--- src/rtl/mmss_pkg.sv ---
// Shared types and constants for the minutes:seconds BCD counter stage.
package mmss_pkg;

  typedef enum logic [1:0] {
    ST_IDLE  = 2'd0,
    ST_RUN   = 2'd1,
    ST_TERM  = 2'd2,
    ST_ALARM = 2'd3
  } mmss_state_t;

  localparam int CTRL_EN  = 0;
  localparam int CTRL_LD  = 1;
  localparam int CTRL_RST = 2;
  localparam int CTRL_UP  = 3;
  localparam int CTRL_BU  = 4;

  localparam logic [3:0] MAX_TENS = 4'd5;
  localparam logic [3:0] MAX_ONES = 4'd9;

  localparam logic [15:0] TERM_UP     = 16'h5959;
  localparam logic [15:0] TERM_DN     = 16'h0000;
  localparam logic [15:0] PRE_TERM_UP = 16'h5958;
  localparam logic [15:0] PRE_TERM_DN = 16'h0001;

  function automatic logic [3:0] clamp_digit(input logic [3:0] v, input logic [3:0] mx);
    return (v > mx) ? mx : v;
  endfunction

endpackage

--- src/rtl/mmss_counter_bcd_digit.sv ---
// One BCD digit: clear, clamped load, increment/decrement with programmable
// maximum, and combinational carry/borrow out for chaining.
module bcd_digit
  import mmss_pkg::*;
(
  input  logic       clk,
  input  logic       rst_n,
  input  logic       clr,
  input  logic       load,
  input  logic [3:0] load_val,
  input  logic [3:0] max_val,
  input  logic       inc,
  input  logic       dec,
  output logic [3:0] value,
  output logic       carry,
  output logic       borrow
);

  always_ff @(posedge clk or negedge rst_n) begin
    if (!rst_n) begin
      value <= 4'd0;
    end else if (clr) begin
      value <= 4'd0;
    end else if (load) begin
      value <= clamp_digit(load_val, max_val);
    end else if (inc) begin
      value <= (value == max_val) ? 4'd0 : value + 4'd1;
    end else if (dec) begin
      value <= (value == 4'd0) ? max_val : value - 4'd1;
    end
  end

  assign carry  = inc & (value == max_val);
  assign borrow = dec & (value == 4'd0);

endmodule

--- src/rtl/mmss_counter.sv ---
// 00:00-59:59 BCD up/down counter with terminal flag, done pulse and buzzer.
// Define MMSS_WRAP_EN to let the counter wrap at terminal and keep running.
module mmss_counter
  import mmss_pkg::*;
#(
  parameter int BUZZ_TICKS = 5
) (
  input  logic        clk,
  input  logic        rst_n,
  input  logic        tick,
  input  logic [4:0]  ctrl,
  input  logic [15:0] load_val,
  output logic [15:0] digits,
  output logic        at_term,
  output logic        done,
  output logic        buzz,
  output logic [1:0]  dbg_state
);

  localparam int BW = $clog2(BUZZ_TICKS + 1);

  mmss_state_t   state_q, state_d;
  logic [BW-1:0] buzz_cnt;
  logic          en, up, bu, do_rst, do_ld, hold;
  logic          term_next, cnt_en, inc0, dec0, wrap_ev, done_ev;
  logic          c0, c1, c2, c3, b0, b1, b2, b3;

  assign en     = ctrl[CTRL_EN];
  assign up     = ctrl[CTRL_UP];
  assign bu     = ctrl[CTRL_BU];
  assign do_rst = ctrl[CTRL_RST];
  assign do_ld  = ctrl[CTRL_LD] & ~do_rst;
  assign hold   = do_rst | ctrl[CTRL_LD];

  assign at_term   = up ? (digits == TERM_UP) : (digits == TERM_DN);
  assign term_next = up ? (digits == PRE_TERM_UP) : (digits == PRE_TERM_DN);

`ifdef MMSS_WRAP_EN
  assign cnt_en = (state_q == ST_RUN) & en & tick & ~hold;
`else
  assign cnt_en = (state_q == ST_RUN) & en & tick & ~hold & ~at_term;
`endif

  assign inc0 = cnt_en & up;
  assign dec0 = cnt_en & ~up;

  // Ripple chain: s_ones -> s_tens -> m_ones -> m_tens.
  bcd_digit u_s_ones (
    .clk(clk), .rst_n(rst_n), .clr(do_rst), .load(do_ld),
    .load_val(load_val[3:0]), .max_val(MAX_ONES),
    .inc(inc0), .dec(dec0), .value(digits[3:0]), .carry(c0), .borrow(b0)
  );
  bcd_digit u_s_tens (
    .clk(clk), .rst_n(rst_n), .clr(do_rst), .load(do_ld),
    .load_val(load_val[7:4]), .max_val(MAX_TENS),
    .inc(c0), .dec(b0), .value(digits[7:4]), .carry(c1), .borrow(b1)
  );
  bcd_digit u_m_ones (
    .clk(clk), .rst_n(rst_n), .clr(do_rst), .load(do_ld),
    .load_val(load_val[11:8]), .max_val(MAX_ONES),
    .inc(c1), .dec(b1), .value(digits[11:8]), .carry(c2), .borrow(b2)
  );
  bcd_digit u_m_tens (
    .clk(clk), .rst_n(rst_n), .clr(do_rst), .load(do_ld),
    .load_val(load_val[15:12]), .max_val(MAX_TENS),
    .inc(c2), .dec(b2), .value(digits[15:12]), .carry(c3), .borrow(b3)
  );

  // A roll-over out of the top digit only happens when counting off terminal,
  // which is possible only in wrap mode; it is reported as a terminal event.
  assign wrap_ev = c3 | b3;
  assign done_ev = (cnt_en & term_next) | wrap_ev;

  always_ff @(posedge clk or negedge rst_n) begin
    if (!rst_n) begin
      state_q <= ST_IDLE;
      done    <= 1'b0;
    end else begin
      state_q <= state_d;
      done    <= done_ev;
    end
  end

`ifdef MMSS_WRAP_EN
  always_comb begin
    state_d = state_q;
    if (hold) begin
      state_d = ST_IDLE;
    end else begin
      case (state_q)
        ST_IDLE: if (en) state_d = ST_RUN;
        ST_RUN:  if (!en) state_d = ST_IDLE;
        default: state_d = ST_IDLE;
      endcase
    end
  end

  // Buzzer runs alongside counting, armed one clk after done.
  always_ff @(posedge clk or negedge rst_n) begin
    if (!rst_n) begin
      buzz_cnt <= '0;
    end else if (hold || !en) begin
      buzz_cnt <= '0;
    end else if (done && bu) begin
      buzz_cnt <= BW'(BUZZ_TICKS);
    end else if (tick && buzz_cnt != '0) begin
      buzz_cnt <= buzz_cnt - BW'(1);
    end
  end

  assign buzz = (buzz_cnt != '0);
`else
  always_comb begin
    state_d = state_q;
    if (hold) begin
      state_d = ST_IDLE;
    end else begin
      case (state_q)
        ST_IDLE: if (en && !at_term) state_d = ST_RUN;
        ST_RUN: begin
          // A direction change can make the held value terminal without a tick.
          if (!en)                        state_d = ST_IDLE;
          else if (cnt_en && term_next)   state_d = ST_TERM;
          else if (at_term)               state_d = ST_TERM;
        end
        ST_TERM:  state_d = bu ? ST_ALARM : ST_IDLE;
        ST_ALARM: begin
          if (!en)                                state_d = ST_IDLE;
          else if (tick && buzz_cnt == BW'(1))    state_d = ST_IDLE;
        end
        default: state_d = ST_IDLE;
      endcase
    end
  end

  always_ff @(posedge clk or negedge rst_n) begin
    if (!rst_n) begin
      buzz_cnt <= '0;
    end else if (hold) begin
      buzz_cnt <= '0;
    end else if (state_q == ST_TERM) begin
      buzz_cnt <= BW'(BUZZ_TICKS);
    end else if (state_q == ST_ALARM && tick && buzz_cnt != '0) begin
      buzz_cnt <= buzz_cnt - BW'(1);
    end
  end

  assign buzz = (state_q == ST_ALARM);
`endif

  assign dbg_state = state_q;

endmodule

--- config.mk ---
export PLATFORM = ihp-sg13g2
export DESIGN_NAME = mmss_counter
export DESIGN_NICKNAME = d
export VERILOG_FILES = /design/src/rtl/mmss_pkg.sv /design/src/rtl/mmss_counter_bcd_digit.sv /design/src/rtl/mmss_counter.sv
export SDC_FILE = /design/constraint.sdc
export NUM_CORES = 1
export LEC_CHECK = 0
export BUFFER_PORTS_ARGS = -buffer_cell sg13g2_buf_2
export CORE_AREA = 18 18 115 118
export DETAILED_ROUTE_END_ITERATION = 8
export DIE_AREA = 0 0 133 136
export PLACE_DENSITY = 0.57
export RECOVER_POWER = 25
export SETUP_SLACK_MARGIN = 0.5
export SLEW_MARGIN = 20
export SYNTH_ARGS = -nofsm -noshare
export SYNTH_HDL_FRONTEND = slang
export SYNTH_SLANG_ARGS = --single-unit
--- constraint.sdc ---
create_clock -name clk -period 2.1 [get_ports clk]
set_input_delay 0.42 -clock clk [delete_from_list [all_inputs] [get_ports clk]]
set_output_delay 0.42 -clock clk [all_outputs]
set_load 0.01 [all_outputs]
--- ihp-sg13g2_excerpts/config.mk ---
# Excerpt of ihp-sg13g2/config.mk
# A value set with ?= is a default, which the design's own settings replace.
export DONT_USE_CELLS += \
sg13g2_lgcp_1 \
sg13g2_sighold \
sg13g2_slgcp_1 \
sg13g2_dfrbp_2
export IO_PLACER_V ?= Metal2
export IO_PLACER_H ?= Metal3
export MIN_ROUTING_LAYER    ?= Metal2
export MAX_ROUTING_LAYER    ?= Metal5
--- ihp-sg13g2_excerpts/tech.lef ---
# Excerpt of ihp-sg13g2/lef/sg13g2_tech.lef
LAYER Metal2
  TYPE ROUTING ;
  DIRECTION VERTICAL ;
  PITCH 0.48 ;
  WIDTH 0.20 ;
END Metal2
LAYER Metal3
  TYPE ROUTING ;
  DIRECTION HORIZONTAL ;
  PITCH 0.42 ;
  WIDTH 0.20 ;
END Metal3
LAYER Metal4
  TYPE ROUTING ;
  DIRECTION VERTICAL ;
  PITCH 0.48 ;
  WIDTH 0.20 ;
END Metal4
LAYER Metal5
  TYPE ROUTING ;
  DIRECTION HORIZONTAL ;
  PITCH 0.42 ;
  WIDTH 0.20 ;
END Metal5
# Excerpt of ihp-sg13g2/lef/sg13g2_stdcell.lef
SITE CoreSite
  CLASS CORE ;
  SIZE 0.48 BY 3.78 ;
END CoreSite
--- ihp-sg13g2_excerpts/setRC.tcl ---
# Excerpt of ihp-sg13g2/setRC.tcl
# Resistance in kohm and capacitance in pF, per um of wire. Final timing uses extracted values instead.
set_layer_rc -layer Metal2 -resistance 2.53519E-03 -capacitance 1.69121E-04
set_layer_rc -layer Metal3 -resistance 1.54329E-03 -capacitance 1.82832E-04
set_layer_rc -layer Metal4 -resistance 6.31424E-04 -capacitance 1.66454E-04
set_layer_rc -layer Metal5 -resistance 6.84051E-04 -capacitance 8.57431E-05
set_wire_rc -signal -resistance 2.07259E-03 -capacitance 1.73072E-04
set_wire_rc -clock -resistance 2.48603E-03 -capacitance 1.44812E-04
--- ihp-sg13g2_excerpts/cells.lib ---
/* Excerpt of the cell library that the flow read, with its values unchanged. Cells: for some kinds
   of gate, the type with the most total area after synthesis of run 1. It also covers part of the
   worst setup path after layout of run 1. Some of that path's arcs have their delay table, with
   only the index points near the path's slews and loads. Where several tables fit an arc's edges,
   the slowest sets its delay; tables that set no delay on this path are left out. Further tables
   are examples, with their first few index points only. Everything else is left out. */
/* ihp-sg13g2/lib/sg13g2_stdcell_typ_1p20V_25C.lib */
library (sg13g2_stdcell_typ_1p20V_25C) {
  delay_model : table_lookup;
  capacitive_load_unit (1,pf);
  leakage_power_unit : "1pW";
  time_unit : "1ns";
  voltage_unit : "1V";
  nom_temperature : 25;
  nom_voltage : 1.2;
  operating_conditions (sg13g2_stdcell_typ_1p20V_25C) {
    process : 1;
    temperature : 25;
    voltage : 1.2;
  }
  lu_table_template (TIMING_DELAY_7x7ds1) {
    variable_1 : input_net_transition;
    variable_2 : total_output_net_capacitance;
  }
  power_lut_template (passive_POWER_7x1ds1) {
    variable_1 : input_transition_time;
  }
  cell (sg13g2_a21oi_1) {
    area : 9.072;
    cell_leakage_power : 114.477;
    pin (Y) {
      direction : "output";
      function : "!((A1*A2)+B1)";
    }
    pin (A1) {
      direction : "input";
      capacitance : 0.00301392;
    }
    pin (A2) {
      direction : "input";
      capacitance : 0.00304949;
    }
    pin (B1) {
      direction : "input";
      capacitance : 0.00287829;
    }
  }
  cell (sg13g2_a22oi_1) {
    area : 10.8486;
    pin (Y) {
      direction : "output";
      function : "!((A1*A2)+(B1*B2))";
      timing () {
        related_pin : "B1";
        timing_sense : negative_unate;
        timing_type : combinational;
        when : "(A1 * !A2)";
        cell_fall (TIMING_DELAY_7x7ds1) {
          index_1 ("0.0186, 0.0966, 0.174, 0.3294");
          index_2 ("0.001, 0.0234");
          values ( \
            "0.0392895, 0.132523", \
            "0.0650739, 0.169775", \
            "0.0807496, 0.201356", \
            "0.101953, 0.253105" \
          );
        }
      }
    }
    pin (A1) {
      direction : "input";
      capacitance : 0.00310361;
    }
    pin (A2) {
      direction : "input";
      capacitance : 0.00309569;
    }
    pin (B1) {
      direction : "input";
      capacitance : 0.00303787;
    }
    pin (B2) {
      direction : "input";
      capacitance : 0.00301539;
    }
  }
  cell (sg13g2_buf_2) {
    area : 9.072;
    pin (X) {
      direction : "output";
      function : "A";
      timing () {
        related_pin : "A";
        timing_sense : positive_unate;
        timing_type : combinational;
        cell_rise (TIMING_DELAY_7x7ds1) {
          index_1 ("0.0186, 0.0966, 0.174");
          index_2 ("0.001, 0.0468");
          values ( \
            "0.0560683, 0.126202", \
            "0.0935084, 0.164723", \
            "0.117733, 0.190429" \
          );
        }
      }
    }
    pin (A) {
      direction : "input";
      capacitance : 0.00261926;
    }
  }
  cell (sg13g2_dfrbpq_1) {
    area : 48.9888;
    cell_leakage_power : 510.516;
    pin (Q) {
      direction : "output";
      function : "IQ";
      timing () {
        related_pin : "CLK";
        timing_sense : non_unate;
        timing_type : rising_edge;
        cell_fall (TIMING_DELAY_7x7ds1) {
          index_1 ("0.0186, 0.0966");
          index_2 ("0.001, 0.0234, 0.039");
          values ( \
            "0.154285, 0.209118, 0.243731", \
            "0.191894, 0.246853, 0.281603" \
          );
        }
      }
    }
    pin (CLK) {
      direction : "input";
      capacitance : 0.00276968;
      internal_power () {
        rise_power (passive_POWER_7x1ds1) {
          index_1 ("0.0186, 0.0966, 0.174");
          values ( \
            "0.0110468, 0.0106605, 0.0106869" \
          );
        }
      }
    }
    pin (D) {
      direction : "input";
      capacitance : 0.00141962;
    }
    pin (RESET_B) {
      direction : "input";
      capacitance : 0.00508666;
    }
    ff (IQ,IQN) {
      clear : "RESET_B'";
      clocked_on : "CLK";
      next_state : "D";
    }
  }
  cell (sg13g2_inv_1) {
    area : 5.4432;
    pin (Y) {
      direction : "output";
      function : "!(A)";
      timing () {
        related_pin : "A";
        timing_sense : negative_unate;
        timing_type : combinational;
        cell_rise (TIMING_DELAY_7x7ds1) {
          index_1 ("0.0966, 0.174");
          index_2 ("0.001, 0.0234");
          values ( \
            "0.0398334, 0.127379", \
            "0.0494593, 0.16103" \
          );
        }
      }
    }
    pin (A) {
      direction : "input";
      capacitance : 0.00286745;
    }
  }
  cell (sg13g2_nand2b_1) {
    area : 9.072;
    cell_leakage_power : 128.618;
    pin (Y) {
      direction : "output";
      function : "!(!A_N*B)";
    }
    pin (A_N) {
      direction : "input";
      capacitance : 0.00224218;
    }
    pin (B) {
      direction : "input";
      capacitance : 0.00302537;
    }
  }
  cell (sg13g2_nor2_1) {
    area : 7.2576;
    cell_leakage_power : 82.9235;
    pin (Y) {
      direction : "output";
      function : "!(A+B)";
    }
    pin (A) {
      direction : "input";
      capacitance : 0.00304068;
    }
    pin (B) {
      direction : "input";
      capacitance : 0.00291906;
    }
  }
  cell (sg13g2_nor4_2) {
    area : 21.7728;
    pin (Y) {
      direction : "output";
      function : "!(A+B+C+D)";
      timing () {
        related_pin : "C";
        timing_sense : negative_unate;
        timing_type : combinational;
        cell_rise (TIMING_DELAY_7x7ds1) {
          index_1 ("0.0186, 0.0966");
          index_2 ("0.001, 0.0468");
          values ( \
            "0.0914896, 0.366506", \
            "0.115165, 0.392629" \
          );
        }
      }
    }
    pin (A) {
      direction : "input";
      capacitance : 0.00575888;
    }
    pin (B) {
      direction : "input";
      capacitance : 0.00571716;
    }
    pin (C) {
      direction : "input";
      capacitance : 0.00567206;
    }
    pin (D) {
      direction : "input";
      capacitance : 0.00553397;
    }
  }
  cell (sg13g2_o21ai_1) {
    area : 9.072;
    cell_leakage_power : 126.64;
    pin (Y) {
      direction : "output";
      function : "!((A1+A2)*B1)";
    }
    pin (A1) {
      direction : "input";
      capacitance : 0.00337155;
    }
    pin (A2) {
      direction : "input";
      capacitance : 0.0033406;
    }
    pin (B1) {
      direction : "input";
      capacitance : 0.00320963;
    }
  }
}
Cells and area after synthesis of run 1, for the excerpt's cell types
{"cell_type": "dfrbpq_1", "count": 22, "total_area_um2": 1077.8}
{"cell_type": "o21ai_1", "count": 26, "total_area_um2": 235.9}
{"cell_type": "a21oi_1", "count": 22, "total_area_um2": 199.6}
{"cell_type": "nor2_1", "count": 25, "total_area_um2": 181.4}
{"cell_type": "nand2b_1", "count": 19, "total_area_um2": 172.4}
{"cell_type": "a22oi_1", "count": 15, "total_area_um2": 162.7}
{"cell_type": "inv_1", "count": 13, "total_area_um2": 70.8}
{"cell_type": "nor4_2", "count": 3, "total_area_um2": 65.3}
{"cell_type": "buf_2", "count": 7, "total_area_um2": 63.5}
{"cell_type": "types not in the excerpt (24)", "count": 135, "total_area_um2": 1426.1}
{"cell_type": "all cells", "count": 287, "total_area_um2": 3655.4}

Worst setup path after layout of run 1, arc by arc
Extracted parasitics: loads include the wires, and delays are computed at the effective capacitance, not at the whole load.
{"block": "layout_path_start", "kind": "register -> output", "launch_clk_at_ns": 0.1968}
{"cell_type": "dfrbpq_1", "arc": "CLK to Q", "edges": "rise to fall", "wire_delay_in_ns": 0.0000, "in_slew_ns": 0.0484, "load_cap_pF": 0.0246, "cell_delay_ns": 0.2260}
{"cell_type": "or4_1", "arc": "A to X", "edges": "fall to fall", "wire_delay_in_ns": 0.0004, "in_slew_ns": 0.0813, "load_cap_pF": 0.0151, "cell_delay_ns": 0.2620}
{"cell_type": "nor4_2", "arc": "C to Y", "edges": "fall to rise", "wire_delay_in_ns": 0.0002, "in_slew_ns": 0.0814, "load_cap_pF": 0.0103, "cell_delay_ns": 0.1668}
{"cell_type": "a22oi_1", "arc": "B1 to Y", "edges": "rise to fall", "wire_delay_in_ns": 0.0001, "in_slew_ns": 0.1473, "load_cap_pF": 0.0118, "cell_delay_ns": 0.1305}
{"cell_type": "inv_1", "arc": "A to Y", "edges": "fall to rise", "wire_delay_in_ns": 0.0002, "in_slew_ns": 0.1010, "load_cap_pF": 0.0034, "cell_delay_ns": 0.0500}
{"cell_type": "buf_2", "arc": "A to X", "edges": "rise to rise", "wire_delay_in_ns": 0.0000, "in_slew_ns": 0.0380, "load_cap_pF": 0.0125, "cell_delay_ns": 0.0831}
{"block": "layout_path_end", "arrival_time_ns": 1.1164, "t_required_ns": 1.6800, "slack_ns": 0.5636}

==> results of run 1 <==
[cells in the mapped netlist (2+ instances only)]
cell type  number  share of area
a21o_1          7          0.024
a21oi_1        22          0.055
a221oi_1        8          0.032
a22oi_1        15          0.045
and2_1         10          0.025
and3_1          6          0.021
and4_1          2         0.0079
buf_1           8          0.016
buf_2           7          0.017
buf_4           4          0.016
dfrbpq_1       22           0.29
inv_1          13          0.019
mux2_1          4          0.020
nand2_1        15          0.030
nand2b_1       19          0.047
nand3_1        17          0.042
nand4_1         7          0.021
nor2_1         25          0.050
nor2b_1        11          0.027
nor3_1         11          0.027
nor4_1          6          0.018
nor4_2          3          0.018
o21ai_1        26          0.065
or2_1           7          0.017
or3_1           4          0.014
[cell families (layout without fill, tap and decap cells)]
group | count (synthesis) | after routing | synth area share
mux | 4 | 4 | 0.01985
simple gates | 148 | 148 | 0.3827
compound gates | 79 | 79 | 0.2237
xor+xnor | 1 | 1 | 0.003971
buf+inv | 33 | 104 | 0.07495
flops | 22 | 22 | 0.2948
[power groups by stage]
stage               logic (mW)  registers [mW]  clock network [mW]
finish                   0.268           0.637               0.197
global route             0.302           0.642               0.220
CTS                      0.266           0.634               0.203
detailed placement       0.264           0.642                   0
global placement         0.264           0.641                   0
floorplan                0.174           0.635                   0
[worst paths after layout]
kind	to	slack, ps	cells after the start
worst max-delay path	at_term	560	5
min in group asynchronous	u_s_tens.value[1]	590	1
worst max register to register	u_s_ones.value[1]	610	8
worst min register to register	buzz_cnt[0]	320	2
worst min-delay path	buzz_cnt[0]	320	2
max in group asynchronous	u_m_ones.value[2]	1200	2
[worst reg2reg max path: stages, from the launching register on]
cell      delay [ps]
dfrbpq_1         230
or4_1            260
nor4_2           170
buf_2            140
a221oi_1          90
buf_2            110
buf_2            110
a21o_1           130
a221oi_1         130
[layout by cell type (no fill, tap or decap), drive strengths merged]
master  Yosys  routed
buf        20      89
o21ai      26      26
nor2       26      26
a21oi      23      23
dfrbpq     22      22
nand2b     19      19
nand3      17      17
nand2      16      16
a22oi      15      15
inv        13      15
nor3       12      12
nor2b      11      11
and2       10      10
nor4        9       9
a221oi      8       8
nand4       7       7
or2         7       7
a21o        7       7
and3        6       6
or3         4       4
mux2        4       4
and4        2       2
or4         1       1
nand3b      1       1
xnor2       1       1
[layout make-up]
cell class                 instances  area share
sequential                        22      0.2523
inverter                          13     0.01654
clock buffer                       5     0.01696
multi-input combinational        232      0.5445
clock inverter                     2    0.002545
timing repair buffer              84      0.1671
[through the flow]
step / hold WS [ps] / total power, mW / setup WS (ps) / area, um2 / util
3_3_place_gp: 309.7 / 0.9055 / 270.0 / 4048 / 0.4269
2_1_floorplan: 287.2 / 0.8097 / 502.6 / 3656 / -
5_1_grt: 344.4 / 1.164 / 448.4 / 4278 / 0.4512
4_1_cts: 324.1 / 1.103 / 493.6 / 4179 / 0.4407
3_5_place_dp: 312.0 / 0.9063 / 259.8 / 4048 / 0.4269
6_report: 321.9 / 1.102 / 563.6 / 4278 / 0.4512
[per-layer routing]
metal | track usage | share of wire
Metal2 | 0.1799 | 0.53
Metal3 | 0.1026 | 0.44
Metal4 | 0.001084 | 0.028
Metal5 | 0 | 0
[timing repair]
action	4_1_cts	5_1_grt
pin swaps	5	3
setup buffers	6	7
endpoints found under the hold margin	0	0
resized for setup	0	7
endpoints found under the setup margin	7	17
[registers in the layout, indices dropped and copies added (netlist names)]
register and cells:
dbg_state 2, u_m_ones.value 4, u_s_tens.value 4, done 1, u_m_tens.value 4, u_s_ones.value 4, buzz_cnt 3
==> key figures, run 1 <==
Status
  – Status: finished, final reports clean

Power
  – Comb power frac: 0.243
  – Power Density: 257.7 mW/mm2
  – Sw power: between 0.2 and 0.3 mW
  – Internal power: 0.8111 mW
  – Sequential Power Share: 0.578
  – Clock network fraction of total power: 0.178
  – Worst vdd ir: 1.717 mV
  – LEAKAGE: roughly 330 nW
  – Sw frac: 0.2639

Min path
  – Worst hold start: buzz_cnt[0]
  – Min-delay worst type: flip-flop to flip-flop

Worst setup path
  – Worst Path Max Fanout: 5
  – Crit end category: primary output
  – Slowest stage delay, CP: 260 ps
  – RR Startpoint: u_s_tens.value[1]
  – Crit path launch: u_s_tens.value[1]
  – Crit path cell chain: or4_1 -> nor4_2 -> a22oi_1 -> inv_1 -> buf_2
  – Buffers & Inverters on Critical Path: 2
  – Slowest stage cell, crit path: or4_1
  – Top delay family on crit path: simple AND/OR/NAND/NOR gates
  – Crit Path Class: flip-flop to primary output
  – Required @ worst endpoint: 1680 ps
  – Arrival @ worst endpoint: between 1000 and 1500 ps
  – CP startpoint kind: flip-flop

Logic synthesis
  – Mean Syn Cell Area: approximately 13 um2
  – Syn Inst Count: roughly 290
  – Yosys Warn Count: 1
  – Post-synthesis sequential area ratio: 0.2948
  – Library cells used by synthesis: 33
  – Syn nets: just over 300
  – Mapped cell area: between 0.003 and 0.004 mm2
  – Top_reg_cell synth: dfrbpq_1
  – FF+latch count, synth: 22

Global route
  – Largest net degree at the start of global routing: 9
  – Vias in the first global route: 2244
  – Total congestion overflow: 0
  – Initial antenna violation count: 0
  – GR Util All Layers: 0.06812
  – First-pass GRT wire length: 13930 um

STA
  – Minimum clock period: approximately 1500 ps
  – Fraction of the cycle the final worst path needs: 0.7316
  – Final setup fails: 0
  – Worst Tran Pin Value: roughly 290 ps
  – Pins over their fanout limit: 0
  – Final Slew Violations: 0
  – RSZ-0062 raised after global routing: yes
  – Slew margin rel.: 0.8863
  – FMAX: 0.6509 GHz
  – Final setup TNS: 0 ps
  – Fin Clk Skew: roughly 2.8 ps
  – Final hold viol count: 0

Floorplanning
  – Core box area: between 0.009 and 0.01 mm2
  – Die height: about 140 um
  – # rows: 26
  – Die area: roughly 0.018 mm2
  – Tap cells: 0
  – Starting Density: 0.3856
  – Chip width: 133 um
  – Io pins: 45

Routing
  – Wl on Metal2: approximately 4700 um
  – Final WL: between 8000 and 9000 um
  – First-pass DRT Iterations: 4
  – Number of vias per cell: 6.349
  – Antenna-violating nets left: 0
  – DR WL Metal3: 3878 um
  – Vias: 2273
  – DRT iter0 DRCs: 148
  – WL Metal4: 243 um
  – Routed length per instance: approximately 25 um
  – DR DRC count: 0

Clock tree
  – CTS tree: done
  – Total CTS buffers: 5
  – Skew-Pair Late Insertion Delay: around 200 ps
  – Worst-path clk slew: around 50 ps
  – Maximum clock insertion buffer count: 2
  – Hold_buf cts: 0
  – Clock root buffer: buf_4
  – H-tree depth: 2
  – Clock tree sinks: 22

Run
  – Max cap viols: 0

Layout
  – Filler Cell Count: about 640
  – Share of post-route cells with drive strength above 1: 0.1899
  – N_diodes: 0
  – P&R area growth vs syn: 17.02%
  – NumNets Final: approximately 380
  – Final Instance Count excl. Fillers: approximately 360
  – Multi-input gate area: roughly 0.0023 mm2
  – FF+latch area: 0.001080 mm2

Placement
  – # port buffers: 44
  – DP Cell Count: between 300 and 400
  – Gp weighted congestion: about 0.5
  – DPL Wire Length: 6725 um
No activity file was read; power rests on OpenSTA's default activity.
==> run 2: changes to the inputs <==
- PLACE_DENSITY: 0.57 -> 0.59
- clock period: 2.1 -> 1.3 ns (I/O delays scaled with it)
==> run 2 against run 1 <==
Compared with the run above:
- the flow now finishes with violations (setup timing)
- global-route usage grew 0.52 points
- via count grew 15%
- non-clock buffer count up 90
- critical path depth is 3 higher
- utilization up 17 points
- sequential power up 62%
- clock power is 59% higher
- clock-buffer cell count rose by 1
- hold slack got worse by 35 ps
- critical endpoint unchanged
==> key figures, run 2 (synthesis results as in run 1) <==
Power
  – Sw power: 0.5155 mW (+77%)
  – Worst vdd ir: 3.117 mV (+82%)
  – Comb power frac: 0.348 (+0.105)
  – LEAKAGE: 275.6 nW (-17%)
  – Power Density: 350.0 mW/mm2 (+36%)
  – Sequential Power Share: 0.500 (-0.078)
  – Internal power: 1.539 mW (+90%)
  – Sw frac: 0.2509 (-0.01302)
  – Clock network fraction of total power: 0.153 (-0.025)
  – Power Total: 2.054 mW (+86%)

Placement
  – Gp weighted congestion: 0.4904 (-3.7%)
  – # port buffers: 44 (unchanged)
  – DPL Wire Length: 7362 um (+9.5%)

Routing
  – Vias: 2604 (+15%)
  – DR DRC count: 0 (unchanged)
  – Antenna-violating nets left: 0 (unchanged)
  – First-pass DRT Iterations: 4 (unchanged)
  – Final WL: 9965 um (+14%)
  – DRT iter0 DRCs: 154 (+4.1%)
  – Number of vias per cell: 5.800 (-8.7%)
  – DR WL Metal3: 4216 um (+8.7%)
  – Routed length per instance: 22.19 um (-9.5%)
  – WL Metal4: 322 um (+33%)
  – Wl on Metal2: 5425 um (+17%)

Floorplanning
  – Die height: 136 um (unchanged)
  – Chip width: 133 um (unchanged)
  – # rows: 26 (unchanged)
  – Io pins: 45 (unchanged)
  – Core box area: 0.009482 mm2 (unchanged)
  – Starting Density: 0.3856 (unchanged)
  – Die area: 0.01809 mm2 (unchanged)
  – Tap cells: 0 (unchanged)

STA
  – Final setup fails: 19 (+19)
  – Final setup TNS: -1081 ps (-1081 ps)
  – FMAX: 0.6962 GHz
  – WHS: 286.4 ps (-35.43 ps)
  – Final hold viol count: 0 (unchanged)
  – Final Slew Violations: 0 (unchanged)
  – Minimum clock period: 1436 ps
  – Fin Clk Skew: 4.620 ps (+1.861 ps)
  – Slew margin rel.: 0.9016 (+0.01532)
  – Final Worst Setup Slack: -136.4 ps (-700.0 ps)
  – Fraction of the cycle the final worst path needs: 1.105
  – RSZ-0062 raised after global routing: yes
  – Pins over their fanout limit: 0 (unchanged)
  – Worst Tran Pin Value: 246.7 ps (-38.40 ps)

Status
  – Status: complete, but fails checks
  – Failing checks: setup timing

Layout
  – Most common cell after layout, fill and taps aside: buf_1
  – FF+latch area: 0.001107 mm2 (+2.5%)
  – NumNets Final: 472 (+24%)
  – Leading cell types in the layout, fill and taps excluded: 79 x buf_1, 54 x buf_2, 28 x buf_8
  – N_diodes: 0 (unchanged)
  – Share of post-route cells with drive strength above 1: 0.3408 (+0.1508)
  – Filler Cell Count: 526 (-18%)
  – P&R area growth vs syn: 60.55%
  – Multi-input gate area: 0.002431 mm2 (+4.4%)

Worst setup path
  – Worst Path Max Fanout: 2 (-3)
  – CP startpoint kind: flip-flop
  – Crit end category: primary output
  – Required @ worst endpoint: 1040 ps (-640 ps)
  – Arrival @ worst endpoint: 1180 ps (+60 ps)
  – Crit Path Class: flip-flop to primary output

Global route
  – GR Util All Layers: 0.07333 (+0.005210)
  – First-pass GRT wire length: 15210 um (+9.1%)
  – Largest net degree at the start of global routing: 9 (unchanged)
  – Initial antenna violation count: 0 (unchanged)
  – Vias in the first global route: 2534 (+13%)
  – Total congestion overflow: 0 (unchanged)

Clock tree
  – Maximum clock insertion buffer count: 2 (unchanged)
  – Clock tree sinks: 22 (unchanged)
  – Worst-path clk slew: 50 ps (about the same)
  – Skew-Pair Late Insertion Delay: 190 ps (about the same)
  – Total CTS buffers: 5 (unchanged)
  – CTS tree: done
  – H-tree depth: 2 (unchanged)
  – Clock root buffer: buf_4

Min path
  – Min-delay worst type: primary input to flip-flop

Run
  – Max cap viols: 0 (unchanged)
[run 2: worst paths after layout]
| path | end | depth (start not counted) | slack, ps | from |
|---|---|---|---|---|
| max | at_term | 8 | -140 | u_m_tens.value[3] |
| min | u_m_ones.value[2] | 3 | 290 | load_val[10] |
| max reg2reg | dbg_state[0] | 11 | -100 | u_m_tens.value[3] |
| min reg2reg | buzz_cnt[0] | 2 | 330 | buzz_cnt[0] |
| max in group asynchronous | u_s_ones.value[2] | 2 | 580 | rst_n |
| min in group asynchronous | buzz_cnt[0] | 1 | 410 | rst_n |
[run 2: power by group through the flow]
stage	registers [mW]	logic [mW]	clock network (mW)
floorplan	1.03	0.295	0
global placement	1.02	0.493	0
detailed placement	1.02	0.497	0
CTS	1.02	0.668	0.320
global route	1.03	0.778	0.352
finish	1.03	0.715	0.313
[run 2: timing repair]
| item | in CTS | in global routing |
|---|---|---|
| endpoints found under the setup margin | 40 | 42 |
| setup buffers | 18 | 16 |
| hold buffers | 0 | 0 |
| pin swaps | 17 | 31 |
| resized for setup | 86 | 51 |
[run 2: per-stage QoR]
step / cell area [um2] / std cells / worst slack (ps) / utilization
floorplan: 3745 / 287 / -127.1 / -
global placement: 4601 / 407 / -181.1 / 0.4853
global route: 5870 / 449 / -218.5 / 0.6190
detailed placement: 4601 / 407 / -201.5 / 0.4853
finish: 5870 / 449 / -136.4 / 0.6190
CTS: 5438 / 433 / -155.0 / 0.5735
[run 2: per-layer routing]
| metal | global-route usage | vias to the layer above | share of wire |
|---|---|---|---|
| Metal1 | - | 1376 | - |
| Metal2 | 0.1937 | 1163 | 0.54 |
| Metal3 | 0.1113 | 65 | 0.42 |
| Metal4 | 0 | 0 | 0.032 |
| Metal5 | 0 | - | 0 |
[run 2: layout make-up]
cell class / instances / area share
timing repair buffer: 174 / 0.3691
sequential: 22 / 0.1886
clock inverter: 2 / 0.001855
clock buffer: 6 / 0.01360
multi-input combinational: 232 / 0.4142
inverter: 13 / 0.01267
[run 2: critical path: stages, from the launching register on]
cell and delay, ps:
dfrbpq_2 200, buf_8 80, nor4_2 150, and4_1 190
buf_2 90, a22oi_1 80, buf_2 100, inv_2 30
buf_8 70
==> run 3: changes to the inputs <==
- ABC_AREA: not set -> 1
- CORE_AREA: 18 18 115 118 -> 18 18 133 136
- DIE_AREA: 0 0 133 136 -> 0 0 151 154
- PLACE_DENSITY: 0.59 -> 0.57
- SYNTH_HIERARCHICAL: not set -> 1
==> run 3 against run 2 <==
Compared with the run above:
- the flow still finishes with violations (setup timing)
- flip-flop and latch count unchanged
- register-to-register slack worse by 210 ps
- clock-buffer cell count unchanged
- wire length grew 24%
- global-route usage shrank 0.53 points
- synthesized area grew 42%
==> key figures, run 3 <==
STA
  – RSZ-0062 raised after global routing: yes
  – Fin Clk Skew: 7.113 ps (+2.493 ps)
  – Slew margin rel.: 0.8842 (-0.01743)
  – FMAX: 0.6205 GHz (-11%)
  – Fraction of the cycle the final worst path needs: 1.240 (+0.1348)
  – Minimum clock period: 1612 ps (+175.3 ps)
  – Worst Tran Pin Value: 290.4 ps (+43.69 ps)
  – Final setup fails: 20 (+1)
  – Final Slew Violations: 0 (unchanged)
  – Final Worst Setup Slack: -311.7 ps (-175.3 ps)
  – Pins over their fanout limit: 0 (unchanged)
  – Final hold viol count: 0 (unchanged)

Placement
  – Dpl ws: -411.8 ps (-210.3 ps)
  – Gp weighted congestion: 0.4644 (-5.3%)
  – DPL Wire Length: 9171 um (+25%)
  – Placed Area: 0.006931 mm2 (+51%)
  – # port buffers: 44 (unchanged)

Clock tree
  – H-tree depth: 2 (unchanged)
  – Clock root buffer: buf_4
  – CTS tree: done
  – Hold_buf cts: 0 (unchanged)
  – Worst-path clk slew: 50 ps (about the same)
  – Maximum clock insertion buffer count: 2 (unchanged)
  – Skew-Pair Late Insertion Delay: 190 ps (about the same)
  – Total CTS buffers: 5 (unchanged)
  – Clock tree sinks: 22 (unchanged)

Logic synthesis
  – Top_reg_cell synth: dfrbpq_1
  – Most frequent cell after synthesis: nand2_1
  – Synth top area cells: dfrbpq_1 21%, nand2_1 12%, nand2_2 8.4%
  – Post-synthesis sequential area ratio: 0.2076 (-0.08721)
  – FF+latch count, synth: 22 (unchanged)
  – Mean Syn Cell Area: 10.62 um2 (-17%)
  – Library cells used by synthesis: 25 (-24%)
  – Yosys top cell by area: dfrbpq_1
  – Area share of the largest cell type after synthesis: 0.2076 (-0.08721)
  – Mapped cell area: 0.005191 mm2 (+42%)
  – Syn Inst Count: 489 (+70%)
  – Post-synth top cells: 87 x nand2_1, 71 x inv_1, 54 x nor2_1
  – Yosys Warn Count: 7 (+6)

Global route
  – Metal4 usage: 0 (unchanged)
  – Total congestion overflow: 0 (unchanged)
  – GR Util All Layers: 0.06808 (-0.005259)
  – Gr busiest metal: Metal2
  – Vias in the first global route: 3412 (+35%)
  – GR Layer Usage Metal3: 0.1022 (-0.009087)
  – Metal2 Resource Use GR: 0.1772 (-0.01647)
  – First-pass GRT wire length: 19130 um (+26%)
  – Largest net degree at the start of global routing: 9 (unchanged)
  – Initial antenna violation count: 0 (unchanged)

Run
  – Max cap viols: 0 (unchanged)

Layout
  – FF+latch area: 0.001109 mm2 (+0.16%)
  – Leading cell types in the layout, fill and taps excluded: 95 x buf_1, 66 x nand2_1, 61 x nand2_2
  – Core Util, Final: 0.6508 (+0.03175)
  – NumNets Final: 784 (+66%)
  – Multi-input gate area: 0.003877 mm2 (+59%)
  – P&R area growth vs syn: 63.09%
  – Share of post-route cells with drive strength above 1: 0.3627 (+0.02192)
  – Filler Cell Count: 730 (+39%)
  – Most common cell after layout, fill and taps aside: buf_1
  – Design area: 0.008466 mm2 (+44%)
  – N_diodes: 0 (unchanged)

Floorplanning
  – Die height: 154 um (+13%)
  – Tap cells: 0 (unchanged)
  – Die area: 0.02325 mm2 (+29%)
  – Core box area: 0.01301 mm2 (+37%)
  – Io pins: 45 (unchanged)
  – Starting Density: 0.3990 (+0.01345)
  – # rows: 30 (+15%)
  – Chip width: 151 um (+14%)

Worst setup path
  – Worst Path Max Fanout: 4 (+2)
  – R2R Path End: u_m_tens/value[0]
  – Slowest stage cell, crit path: dfrbpq_2
  – Buffers & Inverters on Critical Path: 5 (unchanged)
  – Crit path cell chain: nor2_2 -> inv_2 -> nor2_2 -> nand2_2 -> nand2_2 -> nand3_1 -> nand2_2 -> nor2_2 -> nand2_2 -> inv_4 -> nand2_2 -> inv_4 -> nand2_2 -> inv_4 -> buf_8 -> nand2_2 -> nand3b_1 -> a21oi_2 -> nand2_1 -> o21ai_1
  – RR Startpoint: u_m_tens/value[2]
  – Crit end category: flip-flop
  – CP dominant cell by count: nand2_2
  – Slowest stage delay, CP: 200 ps (about the same)
  – Top delay family on crit path: simple AND/OR/NAND/NOR gates
  – CP startpoint kind: flip-flop
  – R2r setup slk: -310 ps (-210 ps)
  – Required @ worst endpoint: 1370 ps (+330 ps)
  – R2R depth: 20 (+9)
  – Arrival @ worst endpoint: 1680 ps (+500 ps)
  – Crit Path Class: flip-flop to flip-flop

Power
  – Worst vdd ir: 5.823 mV (+87%)
  – Power Density: 275.5 mW/mm2 (-21%)
  – Power Total: 2.333 mW (+14%)
  – LEAKAGE: 345.4 nW (+25%)

Status
  – Failing checks: setup timing
  – Status: complete, but fails checks

Routing
  – Number of vias per cell: 4.666 (-20%)
  – WL Metal4: 327 um (+1.6%)
  – First-pass DRT Iterations: 4 (unchanged)
  – Final WL: 12350 um (+24%)
  – DR WL Metal3: 4715 um (+12%)
  – Routed length per instance: 16.23 um (-27%)
  – Vias: 3551 (+36%)
  – Antenna-violating nets left: 0 (unchanged)
  – DR DRC count: 0 (unchanged)
  – DRT iter0 DRCs: 175 (+14%)
  – Wl on Metal2: 7305 um (+35%)

Min path
  – Min-delay worst type: flip-flop to flip-flop
  – Hold path depth: 2 (-1)
  – WHS Endpoint: buzz_cnt[2]
  – Worst hold start: buzz_cnt[2]
==> run 3: cell families (layout without fill, tap and decap cells) <==
family                 Yosys count  count (layout)  synth area share
AO/OA/AOI/OAI                   86              86            0.1590
buffers and inverters           84             274           0.09473
XOR/XNOR                        32              32           0.08948
flip-flops                      22              22            0.2076
other                            2              84          0.002796
AND/OR/NAND/NOR                263             263            0.4464
==> run 3: metrics by stage <==
stage / TNS (ps) / hold slack, ps / std cells
floorplan: -1311 / 288.1 / 571
global placement: -4119 / 314.0 / 700
detailed placement: -5123 / 320.5 / 700
CTS: -2274 / 312.9 / 741
global route: -6838 / 342.3 / 761
finish: -4566 / 327.7 / 761
==> run 3: how the worst max path moves through the flow <==
stage | from | slack, ps | cells after the start | to
finish | u_m_tens/value[2] | -310 | 20 | u_m_tens/value[0]
global route | u_m_tens/value[2] | -410 | 20 | u_m_tens/value[0]
CTS | u_m_tens/value[0] | -160 | 20 | u_m_tens/value[0]
detailed placement | ctrl[3] | -410 | 20 | u_m_tens/value[3]
global placement | ctrl[3] | -300 | 20 | u_m_tens/value[3]
floorplan | u_s_tens/value[2] | -190 | 19 | u_m_tens/value[0]
==> run 3: metal layers <==
metal | part of all wire | up-vias
Metal4 | 0.026 | 0
Metal5 | 0 | -
Metal1 | - | 2017
Metal3 | 0.38 | 71
Metal2 | 0.59 | 1463
==> run 3: tightest hold or removal path: cells and delay by family (launching register included) <==
family / cells / cell delay [ps]
AOI/OAI and AO/OA: 1 / 40
DFF: 1 / 210
and+or+nand+nor: 1 / 50
==> run 3: layout make-up <==
class	count	area share
Tie cell	84	0.07201
Clock buffer	6	0.009430
Clock inverter	2	0.001286
Timing Repair Buffer	182	0.2623
Multi-Input combinational cell	381	0.4580
Inverter	84	0.06601
Sequential cell	22	0.1309
==> run 3: power breakdown <==
part           total (mW)  internal [mW]  switching, mW
clock               0.316          0.155          0.161
combinational        1.00          0.505          0.499
sequential           1.01          0.981         0.0318
==> run 3: repair_timing <==
| item | 4_1_cts | 5_1_grt |
|---|---|---|
| gates resized for setup | 107 | 66 |
| setup buffers | 33 | 20 |
| endpoints found under the setup margin | 42 | 42 |
| pin swaps | 20 | 24 |
